**config.mk**
```make
export PLATFORM = asap7
export DESIGN_NAME = mdu_seq_flat
export DESIGN_NICKNAME = d
export VERILOG_FILES = /design/src/rtl/mdu_seq_if.sv /design/src/rtl/mdu_seq.sv /design/src/flat_wrapper.sv
export SDC_FILE = /design/constraint.sdc
export NUM_CORES = 2
export LEC_CHECK = 0
export BUFFER_PORTS_ARGS = -buffer_cell BUFx4_ASAP7_75t_R
export CAP_MARGIN = 20
export CORE_ASPECT_RATIO = 1.5
export CORE_UTILIZATION = 58
export CORNER = TC
export DETAILED_ROUTE_END_ITERATION = 12
export PLACE_DENSITY = 0.84
export SLEW_MARGIN = 40
export SYNTH_ARGS = -nofsm -noshare
export SYNTH_HDL_FRONTEND = slang
export SYNTH_SLANG_ARGS = --single-unit
```
**constraint.sdc**
```tcl
# times in ps, capacitances in fF
create_clock -name clk -period 2060 [get_ports clk]
set_clock_uncertainty 15 [all_clocks]
set_input_delay 412 -clock clk [delete_from_list [all_inputs] [get_ports clk]]
set_output_delay 412 -clock clk [all_outputs]
set_load 5 [all_outputs]
```
**src/rtl/mdu_seq_if.sv**
```systemverilog
// Handshake and result bundle between the EX stage and the multi-cycle multiply/divide unit.
`timescale 1ns/1ps
interface mdu_seq_if #(
  parameter int WIDTH = 32
);
  logic             start;
  logic [2:0]       mdu_op;
  logic             msub;
  logic [WIDTH-1:0] A1;
  logic [WIDTH-1:0] A2;
  logic             flush;
  logic             busy;
  logic             done;
  logic [WIDTH-1:0] hi;
  logic [WIDTH-1:0] lo;

  modport master (
    output start, mdu_op, msub, A1, A2, flush,
    input  busy, done, hi, lo
  );

  modport slave (
    input  start, mdu_op, msub, A1, A2, flush,
    output busy, done, hi, lo
  );
endinterface

```
**src/rtl/mdu_seq.sv**
```systemverilog
// Multi-cycle multiply/divide unit with HI/LO registers: mult/multu/madd/msub in MUL_CYCLES,
// div/divu by radix-2 restoring division in WIDTH cycles, mthi/mtlo in a single cycle.
`timescale 1ns/1ps
module mdu_seq #(
  parameter int WIDTH      = 32,
  parameter int MUL_CYCLES = 5
) (
  input  logic       clk,
  input  logic       reset,
  mdu_seq_if.slave   bus
);

  localparam int MAXN = (WIDTH > MUL_CYCLES) ? WIDTH : MUL_CYCLES;
  localparam int CW   = $clog2(MAXN + 1);

  typedef enum logic [1:0] {
    S_IDLE = 2'd0,
    S_MUL  = 2'd1,
    S_DIV  = 2'd2
  } state_t;

  typedef enum logic [2:0] {
    OP_NONE  = 3'd0,
    OP_MULT  = 3'd1,
    OP_MULTU = 3'd2,
    OP_DIV   = 3'd3,
    OP_DIVU  = 3'd4,
    OP_MTHI  = 3'd5,
    OP_MTLO  = 3'd6,
    OP_MADD  = 3'd7
  } op_t;

  state_t           r_state;
  state_t           w_state_nx;
  op_t              w_op;
  op_t              r_op;
  logic             r_sub;
  logic [WIDTH-1:0] r_a;
  logic [WIDTH-1:0] r_b;
  logic [CW-1:0]    r_cnt;
  logic             r_done;
  logic [WIDTH-1:0] r_hi;
  logic [WIDTH-1:0] r_lo;

  // Divider state: dividend magnitude shifts out of r_quo while quotient bits shift in.
  logic [WIDTH-1:0] r_quo;
  logic [WIDTH-1:0] r_rem;
  logic [WIDTH-1:0] r_dvs;
  logic             r_neg_q;
  logic             r_neg_r;

  logic             w_accept;
  logic             w_finish;
  logic             w_div_signed;
  logic [WIDTH-1:0] w_mag_a;
  logic [WIDTH-1:0] w_mag_b;

  logic [WIDTH:0]   w_rem_shift;
  logic [WIDTH:0]   w_diff;
  logic             w_ge;
  logic [WIDTH-1:0] w_quo_nx;
  logic [WIDTH-1:0] w_rem_nx;
  logic             w_dz;

  logic [2*WIDTH-1:0] w_mul_a;
  logic [2*WIDTH-1:0] w_mul_b;
  logic [2*WIDTH-1:0] w_prod;
  logic [2*WIDTH-1:0] w_hilo;
  logic [2*WIDTH-1:0] w_mul_res;
  logic [WIDTH-1:0]   w_hi_res;
  logic [WIDTH-1:0]   w_lo_res;

  assign w_op     = op_t'(bus.mdu_op);
  assign w_accept = bus.start && !bus.flush && (r_state == S_IDLE);

  // Operand conditioning at acceptance: signed divide works on magnitudes.
  assign w_div_signed = (w_op == OP_DIV);
  assign w_mag_a = (w_div_signed && bus.A1[WIDTH-1]) ? -bus.A1 : bus.A1;
  assign w_mag_b = (w_div_signed && bus.A2[WIDTH-1]) ? -bus.A2 : bus.A2;

  // One restoring-division step per cycle.
  assign w_rem_shift = {r_rem, r_quo[WIDTH-1]};
  assign w_diff      = w_rem_shift - {1'b0, r_dvs};
  assign w_ge        = !w_diff[WIDTH];
  assign w_quo_nx    = {r_quo[WIDTH-2:0], w_ge};
  assign w_rem_nx    = w_ge ? w_diff[WIDTH-1:0] : w_rem_shift[WIDTH-1:0];
  assign w_dz        = (r_b == '0);

  // Multiplier works on latched operands only, so hi/lo never follow A1/A2 combinationally.
  assign w_mul_a   = {{WIDTH{(r_op != OP_MULTU) && r_a[WIDTH-1]}}, r_a};
  assign w_mul_b   = {{WIDTH{(r_op != OP_MULTU) && r_b[WIDTH-1]}}, r_b};
  assign w_prod    = w_mul_a * w_mul_b;
  assign w_hilo    = {r_hi, r_lo};
  assign w_mul_res = (r_op != OP_MADD) ? w_prod :
                     r_sub             ? (w_hilo - w_prod) : (w_hilo + w_prod);

  always_comb begin
    // NOTE: every output of a combinational block gets a default first so no path can infer a latch.
    w_hi_res = w_mul_res[2*WIDTH-1:WIDTH];
    w_lo_res = w_mul_res[WIDTH-1:0];
    if (r_state == S_DIV) begin
      if (w_dz) begin
        w_hi_res = r_a;
        w_lo_res = '1;
      end else begin
        w_hi_res = r_neg_r ? -w_rem_nx : w_rem_nx;
        w_lo_res = r_neg_q ? -w_quo_nx : w_quo_nx;
      end
    end
  end

  always_comb begin
    w_state_nx = r_state;
    w_finish   = 1'b0;
    case (r_state)
      S_IDLE: begin
        if (w_accept) begin
          case (w_op)
            OP_MULT, OP_MULTU, OP_MADD: w_state_nx = S_MUL;
            OP_DIV, OP_DIVU:            w_state_nx = S_DIV;
            default:                    w_state_nx = S_IDLE;
          endcase
        end
      end
      S_MUL, S_DIV: begin
        if (bus.flush) begin
          w_state_nx = S_IDLE;
        end else if (r_cnt == CW'(1)) begin
          w_state_nx = S_IDLE;
          w_finish   = 1'b1;
        end
      end
      default: w_state_nx = S_IDLE;
    endcase
  end

  // NOTE: sequential state uses non-blocking assignments so every register samples pre-edge values.
  always_ff @(posedge clk or negedge reset) begin
    if (!reset) begin
      r_state <= S_IDLE;
    end else begin
      r_state <= w_state_nx;
    end
  end

  // NOTE: every datapath register is a flop, so all of them, operand latches included, take the reset.
  always_ff @(posedge clk or negedge reset) begin
    if (!reset) begin
      r_op    <= OP_NONE;
      r_sub   <= 1'b0;
      r_a     <= '0;
      r_b     <= '0;
      r_cnt   <= '0;
      r_done  <= 1'b0;
      r_hi    <= '0;
      r_lo    <= '0;
      r_quo   <= '0;
      r_rem   <= '0;
      r_dvs   <= '0;
      r_neg_q <= 1'b0;
      r_neg_r <= 1'b0;
    end else begin
      r_done <= w_finish;
      if (w_accept) begin
        case (w_op)
          OP_MTHI: r_hi <= bus.A1;
          OP_MTLO: r_lo <= bus.A1;
          OP_MULT, OP_MULTU, OP_MADD: begin
            r_op  <= w_op;
            r_sub <= bus.msub;
            r_a   <= bus.A1;
            r_b   <= bus.A2;
            r_cnt <= CW'(MUL_CYCLES);
          end
          OP_DIV, OP_DIVU: begin
            r_op    <= w_op;
            r_a     <= bus.A1;
            r_b     <= bus.A2;
            r_quo   <= w_mag_a;
            r_rem   <= '0;
            r_dvs   <= w_mag_b;
            r_neg_q <= w_div_signed && (bus.A1[WIDTH-1] ^ bus.A2[WIDTH-1]);
            r_neg_r <= w_div_signed && bus.A1[WIDTH-1];
            r_cnt   <= CW'(WIDTH);
          end
          default: ;
        endcase
      end else if ((r_state != S_IDLE) && !bus.flush) begin
        r_cnt <= r_cnt - CW'(1);
        if (r_state == S_DIV) begin
          r_quo <= w_quo_nx;
          r_rem <= w_rem_nx;
        end
        if (w_finish) begin
          r_hi <= w_hi_res;
          r_lo <= w_lo_res;
        end
      end
    end
  end

  assign bus.busy = (r_state != S_IDLE);
  assign bus.done = r_done;
  assign bus.hi   = r_hi;
  assign bus.lo   = r_lo;

endmodule

```
**src/flat_wrapper.sv**
```systemverilog
// flat-port wrapper written by rule: the top's interface ports become plain ports
module mdu_seq_flat 
#(
  parameter int WIDTH      = 32,
  parameter int MUL_CYCLES = 5
)
  (clk, reset, bus_start, bus_mdu_op, bus_msub, bus_A1, bus_A2, bus_flush, bus_busy, bus_done, bus_hi, bus_lo);
  mdu_seq_if #(.WIDTH(WIDTH)) bus_i ();
  input  logic clk;
  input  logic reset;
  input wire logic [$bits(bus_i.start)-1:0] bus_start;
  input wire logic [$bits(bus_i.mdu_op)-1:0] bus_mdu_op;
  input wire logic [$bits(bus_i.msub)-1:0] bus_msub;
  input wire logic [$bits(bus_i.A1)-1:0] bus_A1;
  input wire logic [$bits(bus_i.A2)-1:0] bus_A2;
  input wire logic [$bits(bus_i.flush)-1:0] bus_flush;
  output wire logic [$bits(bus_i.busy)-1:0] bus_busy;
  output wire logic [$bits(bus_i.done)-1:0] bus_done;
  output wire logic [$bits(bus_i.hi)-1:0] bus_hi;
  output wire logic [$bits(bus_i.lo)-1:0] bus_lo;
  assign bus_i.start = bus_start;
  assign bus_i.mdu_op = bus_mdu_op;
  assign bus_i.msub = bus_msub;
  assign bus_i.A1 = bus_A1;
  assign bus_i.A2 = bus_A2;
  assign bus_i.flush = bus_flush;
  assign bus_busy = bus_i.busy;
  assign bus_done = bus_i.done;
  assign bus_hi = bus_i.hi;
  assign bus_lo = bus_i.lo;
  mdu_seq #(.WIDTH(WIDTH), .MUL_CYCLES(MUL_CYCLES)) u_core (.clk(clk), .reset(reset), .bus(bus_i));
endmodule
```
## Word level (Yosys, flattened, before mapping)

Index checks and enable logic that the tools add are counted.

- Bitwise operators: 1
- Add/subtract/negate cells: 8
- Reductions and logical operators: 28
- $mul: 1
- Equality and inequality tests: 18
- Multiplexer cells: 38

Operators with widths:

| operator | count |
|---|---|
| $mux 32 | 25 |
| $mux 64 | 2 |
| $neg 32->32 | 4 |
| $add 64x64->64 | 1 |
| $mul 33x33->64 | 1 |
| $sub 64x64->64 | 1 |
| $sub 33x32->33 | 1 |
| $logic_not 32->1 | 1 |
| $eq 3x3->1 const B | 4 |
| $mux 6 | 2 |
| $pmux 6 s2 | 1 |
| $reduce_and 2->1 | 5 |
| $reduce_and 3->1 | 3 |
| $logic_and 1x1->1 | 8 |
| $pmux 2 s2 | 2 |
| $reduce_bool 2->1 | 4 |
| $eq 3x2->1 const B | 2 |
| $eq 6x1->1 const B | 1 |
| $mux 2 | 3 |
| $ne 2x2->1 const B | 3 |
| $ne 3x2->1 const B | 2 |
| $ne 3x3->1 const B | 2 |
| $sub 6x1->6 const B | 1 |
| $reduce_or 5->1 | 1 |
| other kinds (10) | 14 |

- Output and inout port bits: 66
- Logic and storage cells: 108
- Register bits: 239

## Depth between registers and ports, before layout

- Word-level depth: 10
- Gate-level depth with buffers: 48
- Gate-level depth less buffers: 44

## Worst setup path after synthesis

No wires, ideal clock.

- Kind: reg2reg
- Start: register u_core.r_a[1]
- End: register u_core.r_hi[29], in the netlist u_core.bus.hi[29]
- Arrival: 1630.9 ps
- Period minus slack after synthesis: 1674.0 ps
- Data required time: 2016.9 ps
- Path buffers: 8
- Cell stages (with the launch flop): 45
- Setup slack: 386.0 ps
- Cells stage by stage: DFFASRHQNx1 > BUFx3 > BUFx2 > BUFx2 > BUFx2 > BUFx2 > NOR2x1 > FAx1 > INVx1 > FAx1 > XOR2x2 > FAx1 > OR3x1 > INVx1 > NOR2x1 > FAx1 > INVx1 > FAx1 > [9 not listed] > BUFx2 > OR4x1 > OR4x1 > BUFx2 > OR4x1 > AND2x2 > XOR2x2 > AND4x1 > AND5x1 > AOI221x1 > NAND2x1 > AO211x2 > AO21x1 > AO21x1 > XNOR2x2 > AND3x1 > OR5x1 > AOI22x1

- Cells in the longest elaborated chain, start to end: 8
- Elaborated cells between the ends (all ways): 9

Ends and longest elaborated chain:

| item | RTL line | text |
|---|---|---|
| start, declared | mdu_seq.sv:38 | `logic [WIDTH-1:0] r_a;` |
| start signal, assigned | mdu_seq.sv:171 | `r_a <= bus.A1;` |
| start signal, assigned | mdu_seq.sv:177 | `r_a <= bus.A1;` |
| $mul 33x33->64 (*) | mdu_seq.sv:92 | `assign w_prod = w_mul_a * w_mul_b;` |
| $add 64x64->64 or $sub 64x64->64 (tied branches) | mdu_seq.sv:95 | `r_sub ? (w_hilo - w_prod) : (w_hilo + w_prod);` |
| $mux 64 | mdu_seq.sv:95 |  |
| $mux 64 (*) | mdu_seq.sv:94 | `assign w_mul_res = (r_op != OP_MADD) ? w_prod :` |
| $mux 32 (*) | mdu_seq.sv:101 | `if (r_state == S_DIV) begin` |
| $mux 32 (*) | mdu_seq.sv:194 | `if (w_finish) begin` |
| $mux 32 (*) | mdu_seq.sv:188 | `end else if ((r_state != S_IDLE) && !bus.flush) begin` |
| $mux 32 (*) | mdu_seq.sv:164 | `if (w_accept) begin` |
| end signal, assigned | mdu_seq.sv:166 | `OP_MTHI: r_hi <= bus.A1;` |
| end signal, assigned | mdu_seq.sv:195 | `r_hi <= w_hi_res;` |
| end, declared | mdu_seq.sv:42 | `logic [WIDTH-1:0] r_hi;` |

Mark *: on every way between the ends. The rest lies on a longest branch, timed or not. The select of a mux whose other input is x is not followed.
A chain may end at the register's enable or synchronous reset.

## Worst setup path after layout

- Start: register u_core.r_b[2]
- End: register u_core.r_hi[29], in the netlist u_core.bus.hi[29]

- Cells in the longest elaborated chain, start to end: 8
- Elaborated cells between the ends (all ways): 11

Ends and longest elaborated chain:

| item | RTL line | text |
|---|---|---|
| start, declared | mdu_seq.sv:39 | `logic [WIDTH-1:0] r_b;` |
| start signal, assigned | mdu_seq.sv:172 | `r_b <= bus.A2;` |
| start signal, assigned | mdu_seq.sv:178 | `r_b <= bus.A2;` |
| $mul 33x33->64 | mdu_seq.sv:92 |  |
| $add 64x64->64 or $sub 64x64->64 (tied branches) | mdu_seq.sv:95 |  |
| $mux 64 | mdu_seq.sv:95 |  |
| $mux 64 | mdu_seq.sv:94 |  |
| $mux 32 (*) | mdu_seq.sv:101 |  |
| $mux 32 (*) | mdu_seq.sv:194 |  |
| $mux 32 (*) | mdu_seq.sv:188 |  |
| $mux 32 (*) | mdu_seq.sv:164 |  |

Marked as above.

==> results.sh <==
export IMPL_status="finished, final reports clean"
export IMPL_rows=183
export IMPL_hp_class="flip-flop to flip-flop"
export IMPL_grt_pass1_vias=68120
export IMPL_dr_wl_m4_mm=3.357
export IMPL_finalCriticalPeriod_ps=1816
export IMPL_syn_mean_instance_area_um2=0.1102
export IMPL_multi_input_area_um2=738.2
export IMPL_drt_pass1_iterations=8
export IMPL_slew_headroom_pct=33.16
export IMPL_die_area_um2=1816
export IMPL_grt_ovfl_total=0
export IMPL_coreArea_um2=1633
export IMPL_cp_required_ps=2102
export IMPL_avgViaCountPerCell=7.727
export IMPL_synthTopCellsByCount="2082 x INVx1, 1245 x NOR2x1, 1027 x FAx1"
export IMPL_synth_xor_area_share_pct=12.96
export IMPL_num_vias=71190
export IMPL_yosysWarnings=1
export IMPL_yosysSeqAreaShare_pct=9.490
export IMPL_m2Wirelength_mm=5.992
export IMPL_synth_cell_types=48
export IMPL_syn_inst=8664
export IMPL_cts_clk_slew_worst_paths_ps=19
export IMPL_crit_path_start_kind="flip-flop"
export IMPL_yosysMostFrequentCell="INVx1"
export IMPL_period_share_pct=88.17
export IMPL_dp_hpwl_mm=20.43
export IMPL_cts_inserted_buffers=15
export IMPL_synth_seq_cells=239
export IMPL_finalMaxSlewViolations=0
export IMPL_cts_setup_buffers=0
export IMPL_drt_iter0_drc=1932
export IMPL_die_w_um=35.13
export IMPL_setup_viol=0
export IMPL_async_reset_ff_share_pct=100.0
export IMPL_routed_wl_mm=24.22
export IMPL_wl_per_cell_um=2.629
export IMPL_drive_gt1_share_pct=25.73
export IMPL_portBuffers=137
export IMPL_gp_congestion=0.6755
export IMPL_endpoint_kind="flip-flop"
export IMPL_diodes=0
export IMPL_ys_top_cells_by_area="FAx1 22%, NOR2x1 11%, INVx1 9.5%"
export IMPL_synthFlopType="DFFASRHQNx1"
export IMPL_finalSetupTns_ps=0
export IMPL_wl_m3_mm=12.76
export IMPL_finalHoldViolCount=0
export IMPL_rsz0062_at_grt="false"
export IMPL_cp_slowest_cell="FAx1"
export IMPL_ff_latch_area_um2=90.60
export IMPL_worstSkewPairLatency_ps=85
export IMPL_synth_area_um2=954.7
export IMPL_grt_pass1_wl_mm=36.97
export IMPL_yosys_area_top_type_share_pct=21.96
export IMPL_synth_compound_area_share_pct=14.55
export IMPL_grt_usage_pct=16.05
export IMPL_synth_top_area_cell="FAx1"
export IMPL_maxCapViolCount=0
export IMPL_max_stage_delay_ps=124
export IMPL_max_slew_worst_pin_slew_ps=213.9
export IMPL_synth_adder_area_share_pct=24.83
export IMPL_initial_utilization_pct=58.47
export IMPL_ant_nets=0
export IMPL_fin_nets=9848
export IMPL_drcViolationCount=0
export IMPL_final_core_util_pct=60.46
export IMPL_cts_resized_gates=0
export IMPL_clockBufferDepth=3
export IMPL_crit_fanout=24
export IMPL_synthSimpleGateAreaFrac_pct=24.97
export IMPL_htreeDepth=1
export IMPL_areaGrowthSynthToFinish_pct=3.413
export IMPL_synth_comb_area_leader="simple AND/OR/NAND/NOR gates"
export IMPL_max_freq_mhz=550.6
export IMPL_clock_sinks=239
export IMPL_worst_slack_ps=243.8
export IMPL_cp_arrival_ps=1858
export IMPL_grt_max_degree=101
export IMPL_cts_root_buffer="BUFx16f"
export IMPL_die_h_um=51.69
export IMPL_fillCellCount=7746
export IMPL_postCtsHoldBufs=0
export IMPL_place_ws_ps=271.7
export IMPL_pin_count=138
export IMPL_cts_tree="built"
export IMPL_worstSetupPathType="flip-flop to flip-flop"
==> registers in the layout, indices dropped and copies added, names as in the netlist <==
register / count
u_core.r_a: 32
u_core.r_sub: 1
u_core.r_b: 32
u_core.r_neg_q: 1
u_core.bus.hi: 32
u_core.r_quo: 32
u_core.r_op: 3
u_core.r_cnt: 6
u_core.r_dvs: 32
u_core.r_state: 2
u_core.bus.done: 1
u_core.r_neg_r: 1
u_core.bus.lo: 32
u_core.r_rem: 32
==> layer usage <==
layer  share of wire (%)  track usage [%]  up-vias
M1                     -                -    24060
M2                    25            31.42    40280
M3                    53            35.35     6091
M4                    14            3.192      728
M5                   8.3            7.918       24
M6                 0.091          0.02045        9
M7                  0.39           0.5254        -
==> worst max-delay path, delay by kind of cell (launching register included) <==
family          cells  cell delay (ps)
compound gates      6              169
flops               1               96
fa+ha+maj           8              454
buf+inv            11              259
simple gates       14              583
xor+xnor            4              184
==> cell usage in the layout (no fill, tap or decap), types with 14 or more instances in the layout <==
cell type	n
AND3x1	188
AO211x2	14
OR4x1	51
XOR2x2	215
AOI22x1	33
NAND2x1	306
AND5x1	21
AND2x2	242
DFFASRHQNx1	239
OA21x2	245
FAx1	1027
BUFx3	81
TIEHIx1	239
OR5x1	30
BUFx24	16
BUFx16f	16
AO221x1	48
AND4x1	56
OR2x2	231
AO31x2	15
BUFx6f	48
OA211x2	145
OA31x2	30
AOI221x1	15
NOR2x1	1245
BUFx4f	16
INVx1	2082
AO21x1	376
BUFx4	136
NOR3x1	30
OAI21x1	107
AOI21x1	94
AO32x1	19
MAJx2	209
AOI211x1	18
XNOR2x2	550
OR3x1	236
==> final cells by class <==
class | instances | share of cell area [%]
Multi-Input combinational cell | 5867 | 74.77
Timing Repair Buffer | 301 | 3.662
Sequential cell | 239 | 9.177
Clock inverter | 6 | 0.07089
Tie cell | 239 | 1.059
Tap cell | 458 | 1.353
Clock buffer | 18 | 0.6616
Inverter | 2086 | 9.248
==> final timing paths <==
path | slack [ps] | from | cells after the start | endpoint
worst max-delay path | 244 | u_core.r_b[2] | 43 | u_core.bus.hi[29]
worst min-delay path | 42 | u_core.bus.lo[28] | 1 | u_core.bus.lo[28]
worst max register to register | 244 | u_core.r_b[2] | 43 | u_core.bus.hi[29]
worst min register to register | 42 | u_core.bus.lo[28] | 1 | u_core.bus.lo[28]
max in group asynchronous | 1460 | reset | 3 | u_core.bus.hi[31]
min in group asynchronous | 312 | reset | 1 | u_core.r_cnt[3]
==> cells by family after synthesis <==
group,count (synthesis)
and+or+nand+nor,2652
DFF,239
adders and majority gates,1236
AOI/OAI and AO/OA,1208
xor gates and xnor gates,771
buffers and inverters,2557
other,1
==> through the flow <==
stage	hold WS, ps	std cells	instance area [µm²]
4_1_cts	41.91	9188	981.2
3_3_place_gp	42.06	9123	967.4
5_1_grt	43.21	9214	987.3
2_1_floorplan	40.20	8902	965.1
6_report	42.03	9214	987.3
3_5_place_dp	42.15	9164	974.0
Power is left out: the tool's default activity adds up to more than one toggle a clock period on the data nets, which glitch-free logic cannot reach.
